File: config.mk
export PLATFORM = ihp-sg13g2
export DESIGN_NAME = mbinit_sb_tx_arbiter
export DESIGN_NICKNAME = d
export VERILOG_FILES = /design/src/rtl/mbinit_sb_pkg.sv /design/src/rtl/sb_rr_arbiter2.sv /design/src/rtl/mbinit_sb_tx_arbiter.sv
export SDC_FILE = /design/constraint.sdc
export NUM_CORES = 1
export LEC_CHECK = 0
export ABC_AREA = 1
export BUFFER_PORTS_ARGS = -buffer_cell sg13g2_buf_2
export CORE_MARGIN = 20
export CORE_UTILIZATION = 55
export CTS_BUF_LIST = sg13g2_buf_8
export DETAILED_ROUTE_END_ITERATION = 16
export PLACE_DENSITY = 0.89
export SLEW_MARGIN = 20
export SYNTH_ARGS = -nofsm -noshare
export SYNTH_HDL_FRONTEND = slang
export SYNTH_SLANG_ARGS = --single-unit
File: constraint.sdc
create_clock -name CLK -period 1.8 [get_ports CLK]
set_clock_uncertainty 0.2 [all_clocks]
set_input_delay 0.36 -clock CLK [delete_from_list [all_inputs] [get_ports CLK]]
set_output_delay 0.36 -clock CLK [all_outputs]
set_load 0.1 [all_outputs]
File: src/rtl/mbinit_sb_pkg.sv
`default_nettype none
// ============================================================================
// Module      : mbinit_sb_pkg
// Description : Shared sideband definitions for MBINIT: message codes,
//               transmit FSM state encoding and default message width.
// Revision    : 1.0 - initial release
// ============================================================================
package mbinit_sb_pkg;

  localparam int SB_MSG_WIDTH_DEF = 4;

  localparam logic [3:0] MSG_CAL_DONE_REQ  = 4'b0001;
  localparam logic [3:0] MSG_CAL_DONE_RESP = 4'b0010;

  // The state names what the lane is carrying in the current cycle.
  typedef enum logic [2:0] {
    SB_IDLE   = 3'd0,
    SB_START  = 3'd1,
    SB_DATA   = 3'd2,
    SB_PARITY = 3'd3,
    SB_GAP    = 3'd4
  } sb_state_t;

endpackage
`default_nettype wire

File: src/rtl/sb_rr_arbiter2.sv
`default_nettype none
// ============================================================================
// Module      : sb_rr_arbiter2
// Description : Two-way round-robin arbiter with per-requester arm bits.
//               A winner is disarmed until its valid is seen low, so a
//               level request held across the handshake is not resent.
// Revision    : 1.0 - initial release
// ============================================================================
module sb_rr_arbiter2
  import mbinit_sb_pkg::*;
(
  input  logic       CLK,
  input  logic       rst_n,
  input  logic       grant_en,
  input  logic [1:0] valid,
  input  logic [1:0] msg_nz,
  output logic       grant,
  output logic       grant_id
);

  logic [1:0] armed;
  logic       ptr;
  logic [1:0] eligible;

  assign eligible = valid & msg_nz & armed;

  // Pick a winner: a lone eligible requester wins, a tie goes to the pointer.
  always_comb begin
    grant    = 1'b0;
    grant_id = 1'b0;
    if (grant_en) begin
      case (eligible)
        2'b01: begin
          grant    = 1'b1;
          grant_id = 1'b0;
        end
        2'b10: begin
          grant    = 1'b1;
          grant_id = 1'b1;
        end
        2'b11: begin
          grant    = 1'b1;
          grant_id = ptr;
        end
        default: begin
          grant    = 1'b0;
          grant_id = 1'b0;
        end
      endcase
    end
  end

  // Pointer moves away from each winner; arm bits clear on grant, set on valid low.
  always_ff @(posedge CLK or negedge rst_n) begin
    if (!rst_n) begin
      armed <= 2'b11;
      ptr   <= 1'b0;
    end else begin
      if (grant) begin
        ptr <= ~grant_id;
      end
      for (int i = 0; i < 2; i++) begin
        if (grant && (grant_id == 1'(i))) begin
          armed[i] <= 1'b0;
        end else if (!valid[i]) begin
          armed[i] <= 1'b1;
        end
      end
    end
  end

endmodule
`default_nettype wire

File: src/rtl/mbinit_sb_tx_arbiter.sv
`default_nettype none
// ============================================================================
// Module      : mbinit_sb_tx_arbiter
// Description : MBINIT sideband transmit stage. Arbitrates the CAL initiator
//               and responder requests and serializes the winner as
//               start bit, message MSB first, even parity, then an idle gap.
//               Drives busy and the falling-edge-busy handshake pulse.
// Revision    : 1.0 - initial release
// ============================================================================
module mbinit_sb_tx_arbiter
  import mbinit_sb_pkg::*;
#(
  parameter int SB_MSG_WIDTH = SB_MSG_WIDTH_DEF,
  parameter int GAP_CYCLES   = 2
) (
  input  logic                    CLK,
  input  logic                    rst_n,
  input  logic                    i_flush,
  input  logic [SB_MSG_WIDTH-1:0] i_req0_msg,
  input  logic                    i_req0_valid,
  input  logic [SB_MSG_WIDTH-1:0] i_req1_msg,
  input  logic                    i_req1_valid,
  output logic                    o_sb_tx_bit,
  output logic                    o_sb_tx_frame,
  output logic                    o_busy_sideband,
  output logic                    o_falling_edge_busy,
  output logic                    o_grant_id
);

  localparam int CNT_W = (SB_MSG_WIDTH > 1) ? $clog2(SB_MSG_WIDTH) : 1;

  sb_state_t               state_q, state_d;
  logic [SB_MSG_WIDTH-1:0] shift_q, shift_d;
  logic [CNT_W-1:0]        bit_cnt_q, bit_cnt_d;
  logic [3:0]              gap_cnt_q, gap_cnt_d;
  logic                    par_q, par_d;
  logic                    tx_bit_q, tx_bit_d;
  logic                    frame_q, frame_d;
  logic                    busy_q, busy_d;
  logic                    fe_q, fe_d;
  logic                    gid_q, gid_d;

  logic                    arb_grant;
  logic                    arb_gid;
  logic                    grant_en;
  logic [SB_MSG_WIDTH-1:0] win_msg;

  // Grants only happen from IDLE, and a flush in IDLE suppresses them.
  assign grant_en = (state_q == SB_IDLE) && !i_flush;
  assign win_msg  = arb_gid ? i_req1_msg : i_req0_msg;

  sb_rr_arbiter2 u_arb (
    .CLK      (CLK),
    .rst_n    (rst_n),
    .grant_en (grant_en),
    .valid    ({i_req1_valid, i_req0_valid}),
    .msg_nz   ({|i_req1_msg, |i_req0_msg}),
    .grant    (arb_grant),
    .grant_id (arb_gid)
  );

  // Next state and next lane values; every output is registered from these.
  always_comb begin
    state_d   = state_q;
    shift_d   = shift_q;
    bit_cnt_d = bit_cnt_q;
    gap_cnt_d = gap_cnt_q;
    par_d     = par_q;
    tx_bit_d  = 1'b0;
    frame_d   = 1'b0;
    busy_d    = busy_q;
    fe_d      = 1'b0;
    gid_d     = gid_q;

    if (i_flush && (state_q != SB_IDLE)) begin
      // Abort drops the lane without the handshake pulse.
      state_d = SB_IDLE;
      busy_d  = 1'b0;
    end else begin
      case (state_q)
        SB_IDLE: begin
          if (arb_grant) begin
            state_d  = SB_START;
            shift_d  = win_msg;
            par_d    = ^win_msg;
            gid_d    = arb_gid;
            tx_bit_d = 1'b1;
            frame_d  = 1'b1;
            busy_d   = 1'b1;
          end
        end
        SB_START: begin
          state_d   = SB_DATA;
          tx_bit_d  = shift_q[SB_MSG_WIDTH-1];
          frame_d   = 1'b1;
          shift_d   = shift_q << 1;
          bit_cnt_d = CNT_W'(SB_MSG_WIDTH - 1);
        end
        SB_DATA: begin
          frame_d = 1'b1;
          if (bit_cnt_q == '0) begin
            state_d  = SB_PARITY;
            tx_bit_d = par_q;
          end else begin
            tx_bit_d  = shift_q[SB_MSG_WIDTH-1];
            shift_d   = shift_q << 1;
            bit_cnt_d = bit_cnt_q - 1'b1;
          end
        end
        SB_PARITY: begin
          state_d   = SB_GAP;
          gap_cnt_d = 4'(GAP_CYCLES - 1);
        end
        SB_GAP: begin
          if (gap_cnt_q == 4'd0) begin
            state_d = SB_IDLE;
            busy_d  = 1'b0;
            fe_d    = 1'b1;
          end else begin
            gap_cnt_d = gap_cnt_q - 1'b1;
          end
        end
        default: begin
          state_d = SB_IDLE;
          busy_d  = 1'b0;
        end
      endcase
    end
  end

  // State, datapath and output registers with asynchronous reset.
  always_ff @(posedge CLK or negedge rst_n) begin
    if (!rst_n) begin
      state_q   <= SB_IDLE;
      shift_q   <= '0;
      bit_cnt_q <= '0;
      gap_cnt_q <= 4'd0;
      par_q     <= 1'b0;
      tx_bit_q  <= 1'b0;
      frame_q   <= 1'b0;
      busy_q    <= 1'b0;
      fe_q      <= 1'b0;
      gid_q     <= 1'b0;
    end else begin
      state_q   <= state_d;
      shift_q   <= shift_d;
      bit_cnt_q <= bit_cnt_d;
      gap_cnt_q <= gap_cnt_d;
      par_q     <= par_d;
      tx_bit_q  <= tx_bit_d;
      frame_q   <= frame_d;
      busy_q    <= busy_d;
      fe_q      <= fe_d;
      gid_q     <= gid_d;
    end
  end

  assign o_sb_tx_bit         = tx_bit_q;
  assign o_sb_tx_frame       = frame_q;
  assign o_busy_sideband     = busy_q;
  assign o_falling_edge_busy = fe_q;
  assign o_grant_id          = gid_q;

endmodule
`default_nettype wire

# Yosys cells after proc, flatten, opt, wreduce, memory -nomap -nowiden
# Cells that the tools add are included.
[totals]
elab_cells = 93
ff_bits = 22
out_inout_bits = 5
[classes]
eq_ne = 16
n_bitwise = 4
reduce_logical = 24
add_sub_neg = 2
mux = 34
[op_table]
columns = ["operator", "count"]
rows = [
  ["1-bit 2-to-1 mux", 17],
  ["4-bit 2-to-1 mux", 4],
  ["3-bit one-hot mux with 5 select lines", 1],
  ["3-bit AND reduction", 5],
  ["3-bit 2-to-1 mux", 4],
  ["4-bit one-hot mux with 3 select lines", 1],
  ["2-bit by 1-bit != test with 1-bit output (second input constant)", 4],
  ["4-bit one-hot mux with 2 select lines", 1],
  ["4-bit OR reduction", 2],
  ["3-bit by 2-bit == test with 1-bit output (second input constant)", 2],
  ["3-bit != test (second input constant)", 2],
  ["1-bit one-hot mux with 3 select lines", 2],
  ["3-bit nonzero test", 2],
  ["3-bit OR reduction", 2],
  ["2-bit AND", 2],
  ["2-bit == test (second input constant)", 2],
  ["1-bit logical AND", 4],
  ["4-bit logical NOT", 1],
  ["2-bit != test (second input constant)", 2],
  ["1-bit one-hot mux with 2 select lines", 2],
  ["2-bit one-hot mux with 2 select lines", 1],
  ["4-bit AND reduction", 1],
  ["2-bit nonzero test", 2],
  ["4-bit parity", 1],
  ["other kinds (12)", 13],
]

# Longest topological paths before layout
# Gate-level depths: netlist of the first run.
[logic_depth]
depth_word = 10
ltp_mapped = 12

# Modules after synthesis
# From an unflattened synthesis of the first run, not the netlist that was laid out.
[hier_totals]
cells_unflattened = 169
area_unflattened_um2 = 2311.5
[by_module_without_submodules]
columns = ["module", "area_each_um2", "cells_each", "instances", "seq_area_each_um2"]
rows = [
  ["mbinit_sb_tx_arbiter", 1986.8, 145, 1, 930.8],
  ["sb_rr_arbiter2", 324.8, 24, 1, 147.0],
]

# Worst setup path after synthesis of the first run
# Ideal clock, no wire load.
[synth_timing]
path_kind = "input to register"
start = "input i_req0_msg[0]"
end = "register par_q"
cell_stages = 11
arrival_ps = 1137
required_ps = 1482
n_path_buf = 1
path_slack_ps = 345
path_cell_list = "nor2_1 nand2_1 nand3_1 buf_1 nand2_2 nand2_1 nand2_2 xnor2_1 nand2_1 nand3_1 nand2_1"
[synth_via]
elab_chain_cells = 8
[synth_rtl]
columns = ["element", "line", "text"]
rows = [
  ["start, declared", "mbinit_sb_tx_arbiter.sv:19", "input logic [SB_MSG_WIDTH-1:0] i_req0_msg,"],
  ["4-bit OR reduction", "mbinit_sb_tx_arbiter.sv:57", ".msg_nz ({|i_req1_msg, |i_req0_msg}),"],
  ["2-bit AND (2 in a row)", "sb_rr_arbiter2.sv:25", "assign eligible = valid & msg_nz & armed;"],
  ["2-bit == test / 2-bit by 1-bit == test with 1-bit output (equally long branches)", "sb_rr_arbiter2.sv:32", "case (eligible)"],
  ["1-bit one-hot mux with 2 select lines / 3-bit OR reduction (equally long branches)", "--", ""],
  ["1-bit 2-to-1 mux, on equally long branches", "sb_rr_arbiter2.sv:31, sb_rr_arbiter2.sv:32", ""],
  ["4-bit 2-to-1 mux / 1-bit 2-to-1 mux (equally long branches)", "mbinit_sb_tx_arbiter.sv:50, sb_rr_arbiter2.sv:31", ""],
  ["4-bit parity / 3-bit AND reduction (equally long branches)", "--", ""],
  ["end signal, assigned", "mbinit_sb_tx_arbiter.sv:149", "par_q <= par_d;"],
  ["end, declared", "mbinit_sb_tx_arbiter.sv:36", "logic par_q, par_d;"],
]
# Parallel ways exist; a longest one is shown, timed or not.
# A chain may end at the register's enable or synchronous reset.

# Final worst setup path of the first run
[layout_timing]
start = "input i_flush"
end = "register par_q"
[layout_via]
elab_chain_cells = 5
[layout_rtl]
columns = ["element", "line", "text"]
rows = [
  ["start, declared", "mbinit_sb_tx_arbiter.sv:18", "input logic i_flush,"],
  ["1-bit logical NOT", "mbinit_sb_tx_arbiter.sv:49", "assign grant_en = (state_q == SB_IDLE) && !i_flush;"],
  ["1-bit logical AND", "mbinit_sb_tx_arbiter.sv:49", ""],
  ["1-bit 2-to-1 mux", "sb_rr_arbiter2.sv:31", "if (grant_en) begin"],
  ["4-bit 2-to-1 mux", "mbinit_sb_tx_arbiter.sv:50", "assign win_msg = arb_gid ? i_req1_msg : i_req0_msg;"],
  ["4-bit parity", "mbinit_sb_tx_arbiter.sv:85", "par_d = ^win_msg;"],
]
# Parallel ways exist; a longest one is shown, timed or not.

==> results of run 1 <==
[routing by layer]
layer | up-vias | share of wire, % | global-route usage (%)
Metal3 | 22 | 41 | 7.47
Metal2 | 475 | 57 | 14.6
Metal1 | 583 | - | -
Metal5 | - | 0 | 0
Metal4 | 0 | 1.7 | 0
[worst min-delay path: cells and delay by family, from the launching register on]
kind,cells,cell delay [ps]
AOI/OAI and AO/OA,1,30
DFF,1,180
buffers and inverters,1,30
[placed cells by master, fill, tap and decap left out]
cell	netlist	final
a21o_1	1	1
a21oi_1	9	9
a21oi_2	1	1
a22oi_1	1	1
and2_1	1	1
buf_1	1	5
buf_2	0	17
buf_8	0	5
dfrbpq_1	22	22
inv_1	27	29
nand2_1	30	30
nand2_2	5	5
nand2b_1	4	4
nand3_1	11	11
nand3b_1	1	1
nor2_1	21	21
nor2_2	2	2
nor3_1	3	3
o21ai_1	19	19
xnor2_1	3	3
[stage by stage]
| step | instance area (um2) | power [mW] | util (%) | std cells |
|---|---|---|---|---|
| CTS | 2510 | 2.00 | 66.0 | 190 |
| finish | 2510 | 1.99 | 66.0 | 190 |
| global placement | 2380 | 1.63 | 62.6 | 183 |
| detailed placement | 2380 | 1.67 | 62.6 | 183 |
| floorplan | 2200 | 1.51 | - | 162 |
| global route | 2510 | 2.10 | 66.0 | 190 |
[registers in the layout (all words and copies together) (netlist names)]
name	flops
o_sb_tx_bit	1
o_sb_tx_frame	1
gap_cnt_q	4
shift_q	4
state_q	3
bit_cnt_q	2
par_q	1
o_grant_id	1
o_falling_edge_busy	1
u_arb.armed	2
u_arb.ptr	1
o_busy_sideband	1
[power groups by stage]
stage          sequential [mW]  clock (mW)  combinational [mW]
6_report                  1.02       0.325               0.647
5_1_grt                   1.04       0.348               0.720
4_1_cts                   1.02       0.331               0.645
3_5_place_dp              1.02           0               0.641
3_3_place_gp              1.02           0               0.615
2_1_floorplan             1.14           0               0.368
[final cells by class]
class,instances,area (um2)
Fill cell,204,1290
Sequential cell,22,1080
Timing Repair Buffer,22,191
Inverter,27,147
Clock inverter,2,10.9
Clock buffer,5,118
Multi-Input combinational cell,112,967
[cell families after synthesis]
| group | count (synthesis) | synth area share, % |
|---|---|---|
| XOR/XNOR | 3 | 1.98 |
| flip-flops | 22 | 49.0 |
| AO/OA/AOI/OAI | 31 | 13.3 |
| buffers and inverters | 28 | 7.01 |
| AND/OR/NAND/NOR | 78 | 28.7 |
[path summary, 6_finish.rpt]
path	start	to	slack (ps)	cells after the start
worst max-delay path	i_flush	par_q	290	13
worst min-delay path	gap_cnt_q[3]	gap_cnt_q[3]	80	2
worst max register to register	state_q[1]	shift_q[1]	340	9
worst min register to register	gap_cnt_q[3]	gap_cnt_q[3]	80	2
max in group asynchronous	rst_n	u_arb.armed[0]	850	2
min in group asynchronous	rst_n	o_falling_edge_busy	270	1
==> results.cfg, run 1 <==
[yosys]
yosysTopAreaCellShare_pct = 49.0
ys_ff_latch = 22
yosys_most_used_dff = dfrbpq_1
synth_area_per_cell_um2 = 13.6
yosys_warnings = 1
yosys-top-cells-count = nand2_1, inv_1, dfrbpq_1, nor2_1, o21ai_1
yosysSeqAreaShare_pct = 49.0
syn_area_mm2 = 0.00220
synth.area.top_cells = dfrbpq_1, nand2_1, o21ai_1, nor2_1, inv_1
synthCells = 162
yosysMostFrequentCell = nand2_1
netlist-cell-type-count = 18
yosys.area.top_type = dfrbpq_1
synth_nets = 175

[routing]
vias = 1080
drt-vias-per-instance = 5.68
first_pass_iters = 4
detail_route.wl_per_cell_um = 19.3
metal3WireLength_um = 1510
drtIter0Drc = 114
drt_wl_total_um = 3660
drc = 0
dr_wl_metal4_um = 61
wl_metal2_um = 2090
ant_nets = 0

[clocking]
clk_pin_slew_ps = 30
cts_tree = done
clkSinkCount = 22
cts_setup_buffers = 0
cts_max_level = 2
clkLatencyLatePin_ps = 140
cts_inserted_buffers = 5
clockBufferDepth = 2
cts_hold_buffers = 0
ctsResizeCount = 0
root_buffer = buf_8

[sta]
tightest_slew_ps = 273
slew_headroom_pct = 89.1
fmax_ghz = 0.663
finalCritPeriodShare_pct = 83.7
hold_ws_ps = 81.4
layout_setup_ws_ps = 293
slew_viol_final = 0
hold_viol = 0
post-route-min-period_ps = 1510
setup_violations = 0
drv_fanout = 0
finalSetupTns_ps = 0
rsz0062_at_grt = no

[place]
place.gp.congestion = 0.519
port_buffers = 17
dpl.hpwl_um = 2940
pre_cts_slack_ps = 157

[setup_path]
required_ps = 1620
cpMaxStageDelayCell = buf_1
cp_max_fo = 7
cpMostUsedCell = nand2_1
cp.arrival_ps = 1330
setup.worst_path.class = input port to flip-flop
cp-end-kind = flip-flop
path_buf_inv = 2
startpoint_type = input port
slowest_delay_ps = 120
crit_chain = buf_2 > nor2_2 > nand2_2 > nor2_2 > nand2_2 > buf_1 > nand2_1 > nand2_2 > nand2_1 > nand2_1 > nand2_1 > nand3_1 > nand2_1
crit_family = simple AND/OR/NAND/NOR gates

[global_routing]
grt_pass1_wl_um = 6300
grt_max_degree = 9
antenna_found_initial = 0
gr-total-overflow = 0
track_usage_pct = 5.27
grt_pass1_vias = 1068

[pwr]
seqPwrFrac_pct = 51.2
clockPowerShare_pct = 16.3
power_leakage_nw = 92.9
p_sw_share_pct = 32.4
ir_worst_vdd_mv = 9.04
power.internal_mw = 1.35
power_switching_mw = 0.644
powerDensity_mw_per_mm2 = 793
p_comb_share_pct = 32.5

[floorplan]
die_h_um = 103
start_util_pct = 57.8
io_pins = 18
num_rows = 16
dieArea_mm2 = 0.0107
die_x_um = 103
core_mm2 = 0.00380
taps = 0

[finish]
areaGrowthSynthToFinish_pct = 14.2
antenna_cells = 0
nets = 203
drive_gt1_share_pct = 15.8

[run_status]
outcome = completed

[worst_hold_path]
hp-class = flip-flop to flip-flop

[job]
drv_cap = 0
No activity file was read; power rests on OpenSTA's default activity.
==> run 2, diff against run 1 <==
- clock period: 1.8 -> 1.4 ns (I/O delays scaled with it)
==> run 2 against run 1 <==
  * Via count is 16% higher
  * Die area unchanged
  * Wire length up 14%
  * Combinational power rose by 44%
  * Non-clock buffer count rose by 28
==> results.cfg, run 2 (synthesis results as in run 1) <==
[run_status]
outcome = completed

[floorplan]
num_rows = 16
start_util_pct = 57.8
core_mm2 = 0.00380
dieArea_mm2 = 0.0107
io_pins = 18
die_h_um = 103
die_x_um = 103
taps = 0

[sta]
finalCritPeriodShare_pct = 95.2
setup_violations = 0
finalSetupTns_ps = 0
slew_viol_final = 0
hold_viol = 0
slew_headroom_pct = 90.2
hold_ws_ps = 78.5
rsz0062_at_grt = yes
post-route-min-period_ps = 1330
drv_fanout = 0
tightest_slew_ps = 245
fmax_ghz = 0.750

[pwr]
p_total_mw = 2.67
power_switching_mw = 0.882
p_sw_share_pct = 33.0
ir_worst_vdd_mv = 9.45
powerDensity_mw_per_mm2 = 969
power_leakage_nw = 83.6
power.internal_mw = 1.79
seqPwrFrac_pct = 49.4
clockPowerShare_pct = 15.7
p_comb_share_pct = 34.8

[setup_path]
cp.arrival_ps = 1160
cp-endpoint = par_q
setup.worst_path.class = input port to flip-flop
cp-end-kind = flip-flop
crit_path_start = i_flush
rr_endpoint = par_q
required_ps = 1230
rr_startpoint = state_q[0]
cp_max_fo = 7
reg2reg_setup_slack_ps = 70
reg2reg_depth = 11
startpoint_type = input port

[global_routing]
grt_pass1_vias = 1141
gr-total-overflow = 0
antenna_found_initial = 0
grt_pass1_wl_um = 6730
track_usage_pct = 5.70
grt_max_degree = 9

[clocking]
cts_hold_buffers = 0
clk_pin_slew_ps = 30
cts_max_level = 2
cts_tree = done
root_buffer = buf_8
clkSinkCount = 22
clockBufferDepth = 2
cts_inserted_buffers = 5
clkLatencyLatePin_ps = 140

[routing]
ant_nets = 0
drt_wl_total_um = 4160
first_pass_iters = 4
detail_route.wl_per_cell_um = 19.1
metal3WireLength_um = 1530
drt-vias-per-instance = 5.76
drc = 0
dr_wl_metal4_um = 232
drtIter0Drc = 98
vias = 1256
wl_metal2_um = 2390

[job]
drv_cap = 0

[finish]
top_regs = gap_cnt_q: 4 flops, shift_q: 4 flops, state_q: 3 flops
final_common_cell = inv_1
nets = 231
antenna_cells = 0
drive_gt1_share_pct = 20.2
areaGrowthSynthToFinish_pct = 25.3
layout.cells.most_common_list = inv_1, nand2_1, buf_1, buf_2, dfrbpq_1

[place]
dpl.hpwl_um = 3210
port_buffers = 17
place.gp.congestion = 0.533

[worst_hold_path]
hp-class = flip-flop to flip-flop
-- run 2: changes by cell type in the layout (fill, tap and decap cells not counted), sizes merged --
cell	before	now
buf	27	55
-- run 2: area by class of cell --
cell class | count | area [um2]
multi-input combinational | 112 | 996
sequential | 22 | 1080
fill | 177 | 1050
clock inverter | 2 | 10.9
inverter | 27 | 147
timing repair buffer | 50 | 403
clock buffer | 5 | 118
-- run 2: worst min path at each step --
stage	from	cells past startpoint	endpoint
finish	gap_cnt_q[3]	1	o_falling_edge_busy
global route	gap_cnt_q[3]	1	o_falling_edge_busy
CTS	gap_cnt_q[3]	1	o_falling_edge_busy
detailed placement	gap_cnt_q[3]	1	o_falling_edge_busy
global placement	gap_cnt_q[3]	1	o_falling_edge_busy
floorplan	gap_cnt_q[3]	1	o_falling_edge_busy
-- run 2: through the flow --
stage          utilization, %  setup WS (ps)  cell area (um2)  std cells
4_1_cts                  70.5           6.13             2680        212
2_1_floorplan               -           25.1             2200        162
3_3_place_gp             67.0          -37.5             2550        205
3_5_place_dp             67.0           -107             2550        205
5_1_grt                  72.5          -45.2             2760        218
6_report                 72.5           67.2             2760        218
-- run 2: routing by layer --
layer / share of wire [%] / track usage, % / vias up
Metal1: - / - / 641
Metal2: 57 / 17.1 / 555
Metal3: 37 / 7.13 / 58
Metal4: 5.6 / 0 / 2
Metal5: 0.14 / 0 / -
-- run 2: critical path, stage by stage --
cell     delay [ps]
buf_2            60
nor2_2           90
nand2_2          70
nor2_2           90
buf_2           130
nand3_1         100
nand2_2          70
nand2_1          70
nand2_1          50
nand2_1          50
nand3_1          40
nand2_1          50
-- run 2: power by group through the flow --
| stage | registers (mW) | clock network, mW | logic (mW) |
|---|---|---|---|
| 2_1_floorplan | 1.46 | 0 | 0.473 |
| 3_3_place_gp | 1.31 | 0 | 0.826 |
| 3_5_place_dp | 1.32 | 0 | 0.873 |
| 4_1_cts | 1.32 | 0.428 | 0.881 |
| 5_1_grt | 1.34 | 0.449 | 1.03 |
| 6_report | 1.32 | 0.420 | 0.931 |
-- run 2: timing repair --
item	4_1_cts	5_1_grt
gates resized for setup	1	9
endpoints found under the setup margin	1	8
pin swaps	0	9
setup buffers	0	6
==> run 3, diff against run 2 <==
- SYNTH_HIERARCHICAL: default -> 1
==> run 3 against run 2 <==
  * The flow now finishes with violations (negative setup slack)
  * Clock power increased by 4%
  * Final area increased by 7.6%
  * Critical path depth unchanged
  * Cell count increased by 4.1%
  * Largest power group unchanged
==> results.cfg, run 3 <==
[run_status]
outcome = finished, violations left
violations = negative setup slack

[finish]
final_core_util_pct = 76.2
antenna_cells = 0
layout.cells.most_common_list = nand2_1, buf_1, nand2_2, buf_2, dfrbpq_1
areaGrowthSynthToFinish_pct = 28.3
fillers = 142
nets = 240
final_common_cell = nand2_1
drive_gt1_share_pct = 32.6
top_regs = gap_cnt_q: 4 flops, shift_q: 4 flops, state_q: 3 flops

[worst_hold_path]
hp-class = flip-flop to flip-flop

[yosys]
yosys.area.top_type = dfrbpq_1
yosysTopAreaCellShare_pct = 46.6
synth_area_per_cell_um2 = 13.7
ys_ff_latch = 22
synth.area.top_cells = dfrbpq_1, nand2_1, o21ai_1, nand2_2, inv_1
synth_nets = 182
yosysSeqAreaShare_pct = 46.6
yosysMostFrequentCell = nand2_1
yosys_most_used_dff = dfrbpq_1
yosys_warnings = 4
syn_area_mm2 = 0.00231
yosys-top-cells-count = nand2_1, dfrbpq_1, inv_1, o21ai_1, nand2_2
netlist-cell-type-count = 21
synthCells = 169

[sta]
post-route-min-period_ps = 1490
drv_fanout = 0
fmax_ghz = 0.671
layout_setup_ws_ps = -91.2
finalSetupTns_ps = -438
finalCritPeriodShare_pct = 107
rsz0062_at_grt = yes
tightest_slew_ps = 245
slew_headroom_pct = 90.2
hold_viol = 0
slew_viol_final = 0
setup_violations = 8

[floorplan]
dieArea_mm2 = 0.0110
die_x_um = 105
core_mm2 = 0.00389
num_rows = 16
io_pins = 18
die_h_um = 105
start_util_pct = 59.4
taps = 0

[job]
drv_cap = 0

[setup_path]
cp_max_fo = 8
rr_startpoint = state_q[1]
startpoint_type = flip-flop
reg2reg_setup_slack_ps = -90
cp-end-kind = flip-flop
setup.worst_path.class = flip-flop to flip-flop
crit_path_start = state_q[1]
cp.arrival_ps = 1290
required_ps = 1200
reg2reg_depth = 12
rr_endpoint = shift_q[3]
cp-endpoint = shift_q[3]

[routing]
drt_wl_total_um = 5500
detail_route.wl_per_cell_um = 24.2
ant_nets = 0
wl_metal2_um = 2830
vias = 1439
first_pass_iters = 4
drc = 0
metal3WireLength_um = 2040
dr_wl_metal4_um = 632
drt-vias-per-instance = 6.34
drtIter0Drc = 123

[clocking]
clockBufferDepth = 2
clkLatencyLatePin_ps = 140
clk_pin_slew_ps = 30
clkSinkCount = 22
cts_inserted_buffers = 5
cts_max_level = 2
root_buffer = buf_8
cts_tree = done

[place]
place.gp.congestion = 0.478
dpl.hpwl_um = 3540
port_buffers = 17
pre_cts_slack_ps = -120

[pwr]
power_switching_mw = 0.931
p_sw_share_pct = 33.8
p_comb_share_pct = 38.1
clockPowerShare_pct = 15.9
seqPwrFrac_pct = 46.0
power_leakage_nw = 86.1
ir_worst_vdd_mv = 7.16
power.internal_mw = 1.82
powerDensity_mw_per_mm2 = 928

[global_routing]
track_usage_pct = 6.50
gr-total-overflow = 0
grt_max_degree = 9
grt_pass1_vias = 1305
antenna_found_initial = 0
grt_pass1_wl_um = 7900
-- run 3: layer usage --
| layer | track usage (%) | share of wire [%] | vias to the layer above |
|---|---|---|---|
| Metal5 | 0 | 0 | - |
| Metal4 | 0.633 | 11 | 0 |
| Metal3 | 8.70 | 37 | 111 |
| Metal2 | 18.1 | 51 | 671 |
| Metal1 | - | - | 657 |
-- run 3: metrics by stage --
| stage | cell area (um2) | cells | hold WS (ps) | power, mW |
|---|---|---|---|---|
| 5_1_grt | 2960 | 227 | 107 | 2.87 |
| 3_5_place_dp | 2690 | 213 | 61.7 | 2.13 |
| 6_report | 2960 | 227 | 91.3 | 2.75 |
| 4_1_cts | 2870 | 226 | 71.0 | 2.60 |
| 2_1_floorplan | 2340 | 169 | 46.5 | 1.87 |
| 3_3_place_gp | 2690 | 213 | 56.2 | 2.07 |
-- run 3: cell families after synthesis --
family	after synthesis	share of synthesized area, %
flops	22	46.6
buf+inv	24	7.14
simple gates	98	35.4
xor+xnor	3	1.88
compound gates	22	8.95
-- run 3: worst max-delay path, stage by stage (launching register included) --
cell and delay [ps]:
dfrbpq_2 190, nor2_2 70, nand2_2 80, nor2_2 80
nand2_2 60, nor2_2 80, buf_1 90, inv_2 40
nand2_2 40, nand2_2 90, nand2_2 60, nand2b_2 120
o21ai_1 140
-- run 3: worst min-delay path by stage --
stage	from	end	slack, ps	depth (start not counted)
2_1_floorplan	gap_cnt_q[3]	gap_cnt_q[3]	50	2
3_3_place_gp	gap_cnt_q[3]	gap_cnt_q[3]	60	2
3_5_place_dp	gap_cnt_q[3]	gap_cnt_q[3]	60	2
4_1_cts	gap_cnt_q[3]	gap_cnt_q[3]	70	2
5_1_grt	gap_cnt_q[3]	gap_cnt_q[3]	110	2
6_report	shift_q[2]	shift_q[2]	90	2
-- run 3: power groups by stage --
stage | clock network, mW | logic, mW | registers, mW
floorplan | 0 | 0.497 | 1.37
global placement | 0 | 0.818 | 1.25
detailed placement | 0 | 0.864 | 1.26
CTS | 0.437 | 0.899 | 1.26
global route | 0.461 | 1.14 | 1.28
finish | 0.437 | 1.05 | 1.27
-- run 3: final cells by class --
class / count / area (um2) / share of cell area (%)
Clock buffer: 5 / 118 / 3.98
Clock inverter: 2 / 10.9 / 0.367
Timing Repair Buffer: 51 / 443 / 14.9
Multi-Input combinational cell: 123 / 1120 / 37.9
Sequential cell: 22 / 1080 / 36.5
Inverter: 24 / 187 / 6.30
-- run 3: what timing repair did --
item,in CTS,in global routing
setup buffers,6,6
gates resized for setup,3,18
cloned,0,0
hold buffers,0,0
setup endpoints to repair,7,11
pin swaps,2,10
